`src/rtl/alu_multicycle.sv`:
```
// Handshaked multi-cycle ALU: 1-cycle logic/arith, iterative shifts.
// Define ALU_MUL_EN to build the iterative multiplier (opcode A).
module alu_multicycle #(
    parameter int WIDTH = 32
) (
    input  logic             clk,
    input  logic             reset,
    input  logic             in_valid,
    output logic             in_ready,
    input  logic [3:0]       alu_opcode,
    input  logic [WIDTH-1:0] in_a,
    input  logic [WIDTH-1:0] in_b,
    output logic             out_valid,
    input  logic             out_ready,
    output logic [WIDTH-1:0] alu_out,
    output logic             zero,
    output logic             illegal_op
);
    localparam int SHAMT_W = $clog2(WIDTH);
    localparam int CNT_W   = SHAMT_W + 1;

    localparam logic [3:0] OP_AND  = 4'h0;
    localparam logic [3:0] OP_OR   = 4'h1;
    localparam logic [3:0] OP_ADD  = 4'h2;
    localparam logic [3:0] OP_XOR  = 4'h3;
    localparam logic [3:0] OP_SLL  = 4'h4;
    localparam logic [3:0] OP_SRL  = 4'h5;
    localparam logic [3:0] OP_SUB  = 4'h6;
    localparam logic [3:0] OP_SRA  = 4'h7;
    localparam logic [3:0] OP_SLT  = 4'h8;
    localparam logic [3:0] OP_SLTU = 4'h9;
`ifdef ALU_MUL_EN
    localparam logic [3:0] OP_MUL  = 4'hA;
`endif

`ifdef ALU_MUL_EN
    typedef enum logic [1:0] {IDLE, SHIFT, MUL, DONE} state_t;
`else
    typedef enum logic [1:0] {IDLE, SHIFT, DONE} state_t;
`endif

    state_t             state_q;
    logic               in_ready_q;
    logic               out_valid_q;
    logic [WIDTH-1:0]   alu_out_q;
    logic               zero_q;
    logic               illegal_q;
    logic [WIDTH-1:0]   acc_q;
    logic [CNT_W-1:0]   cnt_q;
    logic [3:0]         op_q;

    logic [WIDTH-1:0]   res_d;
    logic               ill_d;
    logic               is_shift;
    logic [SHAMT_W-1:0] shamt;
    logic [WIDTH-1:0]   sh_d;

`ifdef ALU_MUL_EN
    logic [WIDTH-1:0]   mcand_q;
    logic [WIDTH-1:0]   mplier_q;
    logic [WIDTH-1:0]   mul_d;
    logic               is_mul;
`endif

    assign shamt = in_b[SHAMT_W-1:0];

    always_comb begin
        res_d    = '0;
        ill_d    = 1'b0;
        is_shift = 1'b0;
`ifdef ALU_MUL_EN
        is_mul   = 1'b0;
`endif
        case (alu_opcode)
            OP_AND:  res_d = in_a & in_b;
            OP_OR:   res_d = in_a | in_b;
            OP_ADD:  res_d = in_a + in_b;
            OP_SUB:  res_d = in_a - in_b;
            OP_XOR:  res_d = in_a ^ in_b;
            OP_SLT:  res_d = WIDTH'($signed(in_a) < $signed(in_b));
            OP_SLTU: res_d = WIDTH'(in_a < in_b);
            OP_SLL, OP_SRL, OP_SRA: is_shift = 1'b1;
`ifdef ALU_MUL_EN
            OP_MUL:  is_mul = 1'b1;
`endif
            default: ill_d = 1'b1;
        endcase
    end

    // One-bit step of the shift currently in flight
    always_comb begin
        sh_d = acc_q >> 1;
        if (op_q == OP_SLL) begin
            sh_d = acc_q << 1;
        end else if (op_q == OP_SRA) begin
            sh_d = {acc_q[WIDTH-1], acc_q[WIDTH-1:1]};
        end
    end

`ifdef ALU_MUL_EN
    assign mul_d = acc_q + (mplier_q[0] ? mcand_q : '0);
`endif

    always_ff @(posedge clk) begin
        if (reset) begin
            state_q     <= IDLE;
            in_ready_q  <= 1'b0;
            out_valid_q <= 1'b0;
            alu_out_q   <= '0;
            zero_q      <= 1'b0;
            illegal_q   <= 1'b0;
            acc_q       <= '0;
            cnt_q       <= '0;
            op_q        <= '0;
`ifdef ALU_MUL_EN
            mcand_q     <= '0;
            mplier_q    <= '0;
`endif
        end else begin
            unique case (state_q)
                IDLE: begin
                    in_ready_q <= 1'b1;
                    if (in_valid && in_ready_q) begin
                        in_ready_q <= 1'b0;
                        op_q       <= alu_opcode;
                        acc_q      <= in_a;
                        cnt_q      <= CNT_W'(shamt);
                        if (is_shift && shamt != '0) begin
                            state_q <= SHIFT;
`ifdef ALU_MUL_EN
                        end else if (is_mul) begin
                            acc_q    <= '0;
                            mcand_q  <= in_a;
                            mplier_q <= in_b;
                            cnt_q    <= CNT_W'(WIDTH);
                            state_q  <= MUL;
`endif
                        end else begin
                            state_q     <= DONE;
                            out_valid_q <= 1'b1;
                            alu_out_q   <= is_shift ? in_a : res_d;
                            zero_q      <= (is_shift ? in_a : res_d) == '0;
                            illegal_q   <= ill_d;
                        end
                    end
                end
                SHIFT: begin
                    acc_q <= sh_d;
                    cnt_q <= cnt_q - CNT_W'(1);
                    if (cnt_q == CNT_W'(1)) begin
                        state_q     <= DONE;
                        out_valid_q <= 1'b1;
                        alu_out_q   <= sh_d;
                        zero_q      <= sh_d == '0;
                        illegal_q   <= 1'b0;
                    end
                end
`ifdef ALU_MUL_EN
                MUL: begin
                    acc_q    <= mul_d;
                    mcand_q  <= mcand_q << 1;
                    mplier_q <= mplier_q >> 1;
                    cnt_q    <= cnt_q - CNT_W'(1);
                    if (cnt_q == CNT_W'(1)) begin
                        state_q     <= DONE;
                        out_valid_q <= 1'b1;
                        alu_out_q   <= mul_d;
                        zero_q      <= mul_d == '0;
                        illegal_q   <= 1'b0;
                    end
                end
`endif
                DONE: begin
                    if (out_ready) begin
                        state_q     <= IDLE;
                        out_valid_q <= 1'b0;
                        in_ready_q  <= 1'b1;
                    end
                end
                default: state_q <= IDLE;
            endcase
        end
    end

    assign in_ready   = in_ready_q;
    assign out_valid  = out_valid_q;
    assign alu_out    = alu_out_q;
    assign zero       = zero_q;
    assign illegal_op = illegal_q;
endmodule

```
`config.mk`:
```
export PLATFORM = ihp-sg13g2
export DESIGN_NAME = alu_multicycle
export DESIGN_NICKNAME = d
export VERILOG_FILES = /design/src/rtl/alu_multicycle.sv
export SDC_FILE = /design/constraint.sdc
export NUM_CORES = 1
export LEC_CHECK = 0
export BUFFER_PORTS_ARGS = -buffer_cell sg13g2_buf_2
export CORE_AREA = 25 25 272 300
export DETAILED_ROUTE_END_ITERATION = 10
export DIE_AREA = 0 0 297 325
export PLACE_DENSITY = 0.51
export SYNTH_ARGS = -nofsm -noshare
export SYNTH_HDL_FRONTEND = slang
export SYNTH_SLANG_ARGS = --single-unit
export TNS_END_PERCENT = 30
```
`constraint.sdc`:
```
create_clock -name clk -period 2.1 [get_ports clk]
set_input_delay 0.105 -clock clk [delete_from_list [all_inputs] [get_ports clk]]
set_output_delay 0.105 -clock clk [all_outputs]
set_load 0.02 [all_outputs]
```
==> flow_metrics.env, run 1 <==
export IMPL_yosysMostFrequentCell="o21ai_1"
export IMPL_wl_metal3_um=23500
export IMPL_via_count=13434
export IMPL_cts_tree="built"
export IMPL_clockBufferDepth=2
export IMPL_tns_ns=-0.129
export IMPL_diodes=0
export IMPL_end_kind="flip-flop"
export IMPL_fin_crit_ns=2.16
export IMPL_routabilityCongestion=0.501
export IMPL_grt_pass1_vias=12960
export IMPL_ant_nets=0
export IMPL_initial_utilization=0.288
export IMPL_rrSetupSlack_ns=0.06
export IMPL_dr_wl_metal4_um=4180
export IMPL_power_density_nw_per_um2=235
export IMPL_finalSetupViolations=3
export IMPL_rsz0062_at_grt="true"
export IMPL_ys_top_cells_by_area="dfrbpq_1, o21ai_1, nand2_1"
export IMPL_critPathLaunch="in_b[9]"
export IMPL_synth_area_leader_cell="dfrbpq_1"
export IMPL_reg2reg_depth=13
export IMPL_hold_viol=0
export IMPL_combPwrFrac=0.307
export IMPL_postSynthAreaPerCell_um2=12.0
export IMPL_clk_pin_slew_ns=0.03
export IMPL_synthTopCellsByCount="o21ai_1, nand2_1, nor2_1"
export IMPL_skew_ns=0.00401
export IMPL_slew_headroom=0.840
export IMPL_violations="max-fanout violations, negative setup slack"
export IMPL_finalPower_mw=5.65
export IMPL_drc=0
export IMPL_placed_area_um2=22500
export IMPL_run_status="finished with violations"
export IMPL_antenna_found_initial=0
export IMPL_io_pins=108
export IMPL_min_path_type="in2reg"
export IMPL_slew_viol_final=0
export IMPL_cp_required_ns=2.27
export IMPL_maxCapViolCount=0
export IMPL_slowest_delay_ns=0.24
export IMPL_hold_slack_ns=0.0251
export IMPL_drive_above_1_share=0.119
export IMPL_final_area_um2=24000
export IMPL_numCtsBuffers=17
export IMPL_grt_overflow_total=0
export IMPL_switchingPower_mw=1.56
export IMPL_finalWorstSetupSlack_ns=-0.0636
export IMPL_netlist_cell_type_count=42
export IMPL_seqPwrFrac=0.398
export IMPL_vias_per_cell=6.13
export IMPL_critPathSlowestCell="or4_1"
export IMPL_cts_sinks=80
export IMPL_place_hpwl_um=51400
export IMPL_yosys_warnings=1
export IMPL_initialDrtViolationCount=824
export IMPL_p_leak_nw=2760
export IMPL_wl_per_cell_um=27.8
export IMPL_ys_ff_latch=80
export IMPL_coreArea_um2=67000
export IMPL_insertion_delay_ns=0.30
export IMPL_reg2reg_from="cnt_q[2]$_SDFFE_PP0P_"
export IMPL_synth_area_um2=19300
export IMPL_grt_max_degree=17
export IMPL_metal2_length_um=33200
export IMPL_routed_top_layer="Metal5"
export IMPL_instances_no_fill=2193
export IMPL_die_area_um2=96500
export IMPL_areaGrowthSynthToFinish_pct=24.7
export IMPL_path_max_fanout=6
export IMPL_rows=72
export IMPL_htree_levels=4
export IMPL_critPathArrivalTime_ns=2.33
export IMPL_synthFlopType="dfrbpq_1"
export IMPL_final_nets=2267
export IMPL_critPathKind="in2reg"
export IMPL_grt_util_all_layers=0.0813
export IMPL_power_frac_clock=0.294
export IMPL_die_x_um=297
export IMPL_syn_inst=1611
export IMPL_p_int_mw=4.08
export IMPL_fp_dieH_um=325
export IMPL_crit_chain="buf_2 -> buf_1 -> buf_2 -> nand2b_1 -> o21ai_1 -> a21o_1 -> nand4_1 -> buf_4 -> and4_1 -> a221oi_1 -> nor2_1 -> xor2_1 -> a221oi_1 -> and2_1 -> nand4_1 -> or4_1 -> o21ai_1"
export IMPL_grt_pass1_wl_um=91700
export IMPL_timing_final_crit_share=1.03
export IMPL_tightest_slew_ns=0.400
export IMPL_fill_cells=4644
export IMPL_setup_worst_path_end="zero$_SDFFE_PP0P_"
export IMPL_r2r_end="zero$_SDFFE_PP0P_"
export IMPL_drt_pass1_iterations=4
export IMPL_worst_setup_path_start_kind="primary input"
export IMPL_max_freq_mhz=462
export IMPL_swShare=0.277
export IMPL_dp_cells=2126
export IMPL_drv_fanout=1
export IMPL_tapCellCount=0
export IMPL_clock_root_buffer="buf_8"
export IMPL_synth_top_cell_area_share=0.203
export IMPL_port_buffers=107
export IMPL_ys_seq_area_frac=0.203
export IMPL_dpl_worst_slack_ns=-0.527
export IMPL_wl_um=61000
export IMPL_post_route_util=0.359
export IMPL_ir_drop_mv=6.20
power groups by stage:
| stage | logic [mW] | registers, mW | clock network [mW] |
|---|---|---|---|
| floorplan | 1.10 | 2.26 | 0 |
| global placement | 1.63 | 2.27 | 0 |
| detailed placement | 1.64 | 2.27 | 0 |
| CTS | 1.68 | 2.25 | 1.68 |
| global route | 1.92 | 2.26 | 1.74 |
| finish | 1.74 | 2.25 | 1.66 |
critical path: cells and delay by family:
kind / cells / cell delay (ns)
xor gates and xnor gates: 1 / 0.12
and+or+nand+nor: 7 / 0.93
AOI/OAI and AO/OA: 5 / 0.83
buffers and inverters: 4 / 0.35
how the worst min path moves through the flow:
stage / start / endpoint / slack, ns / cells after the start
6_report: reset / cnt_q[4]$_SDFFE_PP0P_ / 0.03 / 2
2_1_floorplan: out_ready / state_q[1]$_SDFFE_PP0P_ / 0.25 / 2
3_3_place_gp: alu_out[9]$_SDFFE_PP0P_ / alu_out[9]$_SDFFE_PP0P_ / 0.28 / 2
3_5_place_dp: alu_out[26]$_SDFFE_PP0P_ / alu_out[26]$_SDFFE_PP0P_ / 0.29 / 2
5_1_grt: reset / cnt_q[2]$_SDFFE_PP0P_ / 0.02 / 2
4_1_cts: out_ready / state_q[1]$_SDFFE_PP0P_ / 0.02 / 3
sequential cells by signal (all words and copies together) (netlist names):
name / flops
acc_q: 32
alu_out: 32
cnt_q: 6
op_q: 4
state_q: 2
illegal_op: 1
in_ready: 1
out_valid: 1
zero: 1
cells by family (layout without fill, tap and decap cells):
logic type | count (synthesis) | in the layout | synth area share
AO/OA/AOI/OAI | 469 | 469 | 0.255
XOR/XNOR | 49 | 49 | 0.0369
buffers and inverters | 247 | 750 | 0.136
flip-flops | 80 | 80 | 0.203
multiplexers | 46 | 46 | 0.0435
other | 1 | 80 | 0.000377
AND/OR/NAND/NOR | 719 | 719 | 0.324
placed cells by master, fill, tap and decap left out, drive strengths merged, types with 41 or more instances in the layout:
cell type and instances:
a21o 41, a221oi 74, nand2b 62, mux2 46
nand3 47, buf 704, nor2 167, o21ai 178
a21oi 133, tiehi 80, a22oi 43, nor2b 60
nor3 62, dfrbpq 80, inv 46, nand2 172
final cells by class:
cell class / count / area (um2) / area share
Clock buffer: 17 / 749 / 0.0312
Inverter: 46 / 256 / 0.0106
Multi-Input combinational cell: 1283 / 12900 / 0.535
Sequential cell: 80 / 3920 / 0.163
Tie cell: 80 / 581 / 0.0242
Timing Repair Buffer: 687 / 5680 / 0.236
what timing repair did:
item | 4_1_cts | 5_1_grt
setup buffers | 39 | 21
endpoints found under the setup margin | 5 | 15
hold endpoints to repair | 0 | 0
hold buffers | 0 | 0
pin swaps | 26 | 43
gates resized for setup | 15 | 59
per-layer routing:
metal / GRT usage / vias up
Metal5: 0 / -
Metal4: 0.00233 / 4
Metal3: 0.114 / 571
Metal2: 0.220 / 6104
Metal1: - / 6755
Power figures use the tool's default switching activity.
==> run 2: changes to the inputs <==
--- a/config.mk
+++ b/config.mk
@@ -9,7 +9,6 @@
 export CORE_AREA = 25 25 272 300
 export DETAILED_ROUTE_END_ITERATION = 10
 export DIE_AREA = 0 0 297 325
-export PLACE_DENSITY = 0.51
 export SYNTH_ARGS = -nofsm -noshare
 export SYNTH_HDL_FRONTEND = slang
 export SYNTH_SLANG_ARGS = --single-unit
==> constraint.sdc (replaced) <==
create_clock -name clk -period 2.1 [get_ports clk]
set_input_delay 0.315 -clock clk [delete_from_list [all_inputs] [get_ports clk]]
set_output_delay 0.315 -clock clk [all_outputs]
set_load 0.02 [all_outputs]
==> run 2 against run 1 <==
Net effect: setup slack lost 0.20 ns; largest power group unchanged; maximum frequency fell by 8.6%; largest cell class unchanged; die area unchanged; clock skew is 0.0058 ns higher; sequential cell count is the same; utilization barely moved; the run still ends with max-fanout violations, negative setup slack unresolved; critical path type unchanged; total power decreased by 0.76%; sequential power barely moved; hold slack improved by 0.22 ns; first-iteration DRC count grew 28%; via count increased by 2.5%.
==> flow_metrics.env, run 2 (synthesis results as in run 1) <==
export IMPL_run_status="finished with violations"
export IMPL_violations="max-fanout violations, negative setup slack"
export IMPL_io_pins=108
export IMPL_slew_viol_final=0
export IMPL_instances_no_fill=2206
export IMPL_via_count=13771
export IMPL_clockBufferDepth=2
export IMPL_tightest_slew_ns=0.464
export IMPL_coreArea_um2=67000
export IMPL_ir_drop_mv=4.66
export IMPL_skew_ns=0.00976
export IMPL_cp_required_ns=2.28
export IMPL_switchingPower_mw=1.53
export IMPL_hold_buffers=0
export IMPL_finalPower_mw=5.60
export IMPL_grt_overflow_total=0
export IMPL_setup_worst_path_end="zero$_SDFFE_PP0P_"
export IMPL_die_x_um=297
export IMPL_cts_sinks=80
export IMPL_drc=0
export IMPL_wl_um=59600
export IMPL_drt_pass1_iterations=5
export IMPL_layout_cells_most_common="buf_1"
export IMPL_reg2reg_from="cnt_q[2]$_SDFFE_PP0P_"
export IMPL_tapCellCount=0
export IMPL_p_int_mw=4.07
export IMPL_critPathLaunch="in_a[0]"
export IMPL_insertion_delay_ns=0.30
export IMPL_fill_cells=4539
export IMPL_seqPwrFrac=0.401
export IMPL_power_frac_clock=0.292
export IMPL_numCtsBuffers=17
export IMPL_drive_above_1_share=0.118
export IMPL_grt_pass1_vias=13099
export IMPL_areaGrowthSynthToFinish_pct=24.6
export IMPL_path_max_fanout=4
export IMPL_swShare=0.273
export IMPL_p_leak_nw=2780
export IMPL_final_nets=2280
export IMPL_grt_pass1_wl_um=89700
export IMPL_diodes=0
export IMPL_slew_headroom=0.815
export IMPL_finalSetupViolations=10
export IMPL_power_density_nw_per_um2=233
export IMPL_fp_dieH_um=325
export IMPL_r2r_end="zero$_SDFFE_PP0P_"
export IMPL_rows=72
export IMPL_worst_setup_path_start_kind="primary input"
export IMPL_clock_root_buffer="buf_8"
export IMPL_rrSetupSlack_ns=0
export IMPL_max_freq_mhz=422
export IMPL_critPathArrivalTime_ns=2.54
export IMPL_cts_tree="built"
export IMPL_final_cell_mix="buf_1, o21ai_1, nand2_1"
export IMPL_place_hpwl_um=50600
export IMPL_end_kind="flip-flop"
export IMPL_fin_crit_ns=2.37
export IMPL_wl_per_cell_um=27.0
export IMPL_timing_final_crit_share=1.13
export IMPL_rsz0062_at_grt="true"
export IMPL_ant_nets=0
export IMPL_dp_cells=2143
export IMPL_grt_util_all_layers=0.0787
export IMPL_critPathKind="in2reg"
export IMPL_combPwrFrac=0.307
export IMPL_drv_fanout=1
export IMPL_hold_viol=0
export IMPL_clk_pin_slew_ns=0.03
export IMPL_grt_max_degree=17
export IMPL_routabilityCongestion=0.525
export IMPL_die_area_um2=96500
export IMPL_initialDrtViolationCount=1052
export IMPL_htree_levels=4
export IMPL_maxCapViolCount=0
export IMPL_initial_utilization=0.288
export IMPL_vias_per_cell=6.24
export IMPL_reg2reg_depth=13
export IMPL_min_path_type="in2reg"
export IMPL_port_buffers=107
export IMPL_finalWorstSetupSlack_ns=-0.267
export IMPL_antenna_found_initial=0
## run 2: stage by stage
step	utilization	area, um2	setup TNS (ns)	hold slack [ns]	setup WS (ns)
after floorplan	-	19900	-0.518	0.281	-0.253
after global placement	0.337	22600	-5.96	0.284	-0.607
after detailed placement	0.337	22600	-6.87	0.289	-0.612
after CTS	0.355	23800	-0.690	0.236	-0.126
after global routing	0.358	24000	-2.87	0.232	-0.375
final	0.358	24000	-0.871	0.247	-0.267
## run 2: worst max-delay path, cell delays in order
cell and delay (ns):
buf_16 0.06, nand2b_2 0.11, a221oi_1 0.20, buf_1 0.11, a21o_1 0.13, xnor2_1 0.09, a221oi_1 0.25, buf_1 0.14
nand4_1 0.15, nor2_1 0.10, nand3_1 0.08, or4_1 0.22, nor4_2 0.11, nand4_1 0.17, or4_1 0.23, o21ai_1 0.07
## run 2: area by class of cell
class / count / area [um2] / share of cell area
inverters: 46 / 258 / 0.0107
tie cells: 80 / 581 / 0.0242
multi-input cells: 1283 / 12900 / 0.538
repair buffers: 700 / 5600 / 0.233
flip-flops and latches: 80 / 3920 / 0.163
clock buffers: 17 / 749 / 0.0312
## run 2: per-layer routing
metal	track usage	wire [um]
Metal5	0	77
Metal4	0.00510	5060
Metal3	0.111	23200
Metal2	0.210	31300
## run 2: worst min path at each step
stage | from | end | cells past startpoint
6_report | out_ready | state_q[1]$_SDFFE_PP0P_ | 3
3_3_place_gp | alu_out[14]$_SDFFE_PP0P_ | alu_out[14]$_SDFFE_PP0P_ | 2
4_1_cts | out_ready | state_q[1]$_SDFFE_PP0P_ | 3
2_1_floorplan | op_q[3]$_SDFFE_PP0P_ | op_q[3]$_SDFFE_PP0P_ | 2
3_5_place_dp | alu_out[12]$_SDFFE_PP0P_ | alu_out[12]$_SDFFE_PP0P_ | 2
5_1_grt | out_ready | state_q[1]$_SDFFE_PP0P_ | 3
## run 2: what timing repair did
action                                  4_1_cts  5_1_grt
setup buffers                                37       19
pin swaps                                    35       44
endpoints found under the setup margin        9       18
gates resized for setup                      32       25
## run 2: power by group through the flow
stage / registers [mW] / logic, mW / clock network, mW
floorplan: 2.26 / 1.11 / 0
global placement: 2.26 / 1.60 / 0
detailed placement: 2.27 / 1.62 / 0
CTS: 2.25 / 1.68 / 1.66
global route: 2.26 / 1.89 / 1.72
finish: 2.25 / 1.72 / 1.63
==> run 3: changes to the inputs <==
--- a/config.mk
+++ b/config.mk
@@ -5,7 +5,7 @@
 export SDC_FILE = /design/constraint.sdc
 export NUM_CORES = 1
 export LEC_CHECK = 0
-export BUFFER_PORTS_ARGS = -buffer_cell sg13g2_buf_2
+export BUFFER_PORTS_ARGS = -buffer_cell sg13g2_buf_4
 export CORE_AREA = 25 25 272 300
 export DETAILED_ROUTE_END_ITERATION = 10
 export DIE_AREA = 0 0 297 325
==> run 3 against run 2 <==
Net effect: the run still ends with max-fanout violations, negative setup slack unresolved; design area increased by 3.8%; highest routed layer unchanged; setup slack better by 0.085 ns; sequential power about the same; first-iteration DRC count decreased by 0.29%; total power is 1.8% higher; critical path depth is 2 higher; clock-buffer cell count unchanged; sequential cell count did not move.
==> flow_metrics.env, run 3 (synthesis results as in run 1) <==
export IMPL_antenna_found_initial=0
export IMPL_hold_viol=0
export IMPL_rrSetupSlack_ns=0.13
export IMPL_clock_root_buffer="buf_8"
export IMPL_dpl_worst_slack_ns=-0.626
export IMPL_die_x_um=297
export IMPL_drv_fanout=1
export IMPL_cts_sinks=80
export IMPL_register_area_um2=3920
export IMPL_clk_pin_slew_ns=0.03
export IMPL_critPathArrivalTime_ns=2.46
export IMPL_finalSetupViolations=10
export IMPL_fin_crit_ns=2.28
export IMPL_areaGrowthSynthToFinish_pct=29.4
export IMPL_hold_slack_ns=0.185
export IMPL_ir_drop_mv=6.66
export IMPL_cts_tree="built"
export IMPL_multiInputGateArea_um2=13000
export IMPL_fp_dieH_um=325
export IMPL_initial_utilization=0.288
export IMPL_run_status="finished with violations"
export IMPL_end_kind="flip-flop"
export IMPL_min_path_type="in2reg"
export IMPL_p_int_mw=4.14
export IMPL_ant_nets=0
export IMPL_cp_required_ns=2.28
export IMPL_drc=0
export IMPL_diodes=0
export IMPL_swShare=0.274
export IMPL_rows=72
export IMPL_port_buffers=107
export IMPL_numCtsBuffers=17
export IMPL_grt_overflow_total=0
export IMPL_maxCapViolCount=0
export IMPL_insertion_delay_ns=0.30
export IMPL_switchingPower_mw=1.56
export IMPL_initialDrtViolationCount=1049
export IMPL_skew_ns=0.0116
export IMPL_slew_viol_final=0
export IMPL_critPathKind="in2reg"
export IMPL_tightest_slew_ns=0.453
export IMPL_grt_pass1_wl_um=90800
export IMPL_grt_pass1_vias=13104
export IMPL_path_max_fanout=6
export IMPL_drive_above_1_share=0.127
export IMPL_seqPwrFrac=0.395
export IMPL_metal2_length_um=31300
export IMPL_grt_util_all_layers=0.0799
export IMPL_clockBufferDepth=2
export IMPL_final_nets=2283
export IMPL_wl_per_cell_um=27.2
export IMPL_power_frac_clock=0.290
export IMPL_p_leak_nw=2740
export IMPL_io_pins=108
export IMPL_slew_headroom=0.819
export IMPL_power_density_nw_per_um2=229
export IMPL_vias_per_cell=6.21
export IMPL_routabilityCongestion=0.512
export IMPL_tapCellCount=0
export IMPL_die_area_um2=96500
export IMPL_grt_max_degree=17
export IMPL_wl_metal3_um=23700
export IMPL_max_freq_mhz=438
export IMPL_wl_um=60000
export IMPL_rsz0062_at_grt="true"
export IMPL_combPwrFrac=0.316
export IMPL_coreArea_um2=67000
export IMPL_fill_cells=4499
export IMPL_hold_buffers=0
export IMPL_via_count=13725
export IMPL_timing_final_crit_share=1.09
export IMPL_worst_setup_path_start_kind="primary input"
export IMPL_layout_cells_most_common="buf_1"
export IMPL_violations="max-fanout violations, negative setup slack"
export IMPL_place_hpwl_um=50400
export IMPL_finalWorstSetupSlack_ns=-0.183
export IMPL_htree_levels=4
export IMPL_final_cell_mix="buf_1, o21ai_1, nand2_1"
export IMPL_drt_pass1_iterations=5
export IMPL_dr_wl_metal4_um=4850
==> run 3: worst max-delay path, cell delays in order <==
cell	delay, ns
buf_16	0.05
buf_8	0.06
nor2b_2	0.12
o21ai_1	0.10
o21ai_1	0.06
buf_1	0.09
and4_1	0.22
buf_2	0.12
a21oi_2	0.08
buf_2	0.10
o21ai_1	0.13
a221oi_1	0.08
nor4_2	0.17
xnor2_1	0.10
a221oi_1	0.21
nand3_1	0.14
or4_1	0.22
o21ai_1	0.08
==> run 3: layer usage <==
layer	GRT usage	part of all wire
Metal3	0.114	0.40
Metal4	0.00453	0.081
Metal2	0.212	0.52
Metal5	0	0.0010
==> run 3: path summary, 6_finish.rpt <==
check,from,to,cells past startpoint
setup reg to reg,cnt_q[4]$_SDFFE_PP0P_,zero$_SDFFE_PP0P_,13
hold / removal,reset,state_q[0]$_SDFFE_PP0P_,2
setup / recovery,in_b[7],zero$_SDFFE_PP0P_,18
hold reg to reg,alu_out[12]$_SDFFE_PP0P_,alu_out[12]$_SDFFE_PP0P_,2
==> run 3: power groups by stage <==
stage               clock [mW]  sequential, mW  combinational, mW
floorplan                    0            2.26               1.11
global placement             0            2.27               1.63
detailed placement           0            2.27               1.66
CTS                       1.67            2.25               1.75
global route              1.73            2.26               1.97
finish                    1.65            2.25               1.80
==> run 3: through the flow <==
stage	utilization	power, mW	cell area, um2	cells	TNS (ns)
after CTS	0.368	5.67	24700	2200	-0.420
final	0.372	5.70	24900	2209	-0.848
after global placement	0.345	3.90	23100	2135	-7.39
after global routing	0.372	5.97	24900	2209	-2.37
after floorplan	-	3.37	19900	1690	-0.518
after detailed placement	0.345	3.93	23100	2135	-8.62
==> run 3: cell type report <==
class,instances,share of cell area
Clock buffer,17,0.0301
Inverter,46,0.0103
Multi-Input combinational cell,1283,0.521
Sequential cell,80,0.157
Tie cell,80,0.0233
Timing Repair Buffer,703,0.258
==> run 3: repair_timing <==
item,CTS,global route
resized for setup,71,33
setup buffers,50,11
hold endpoints to repair,0,0
pin swaps,70,47
endpoints found under the setup margin,14,20
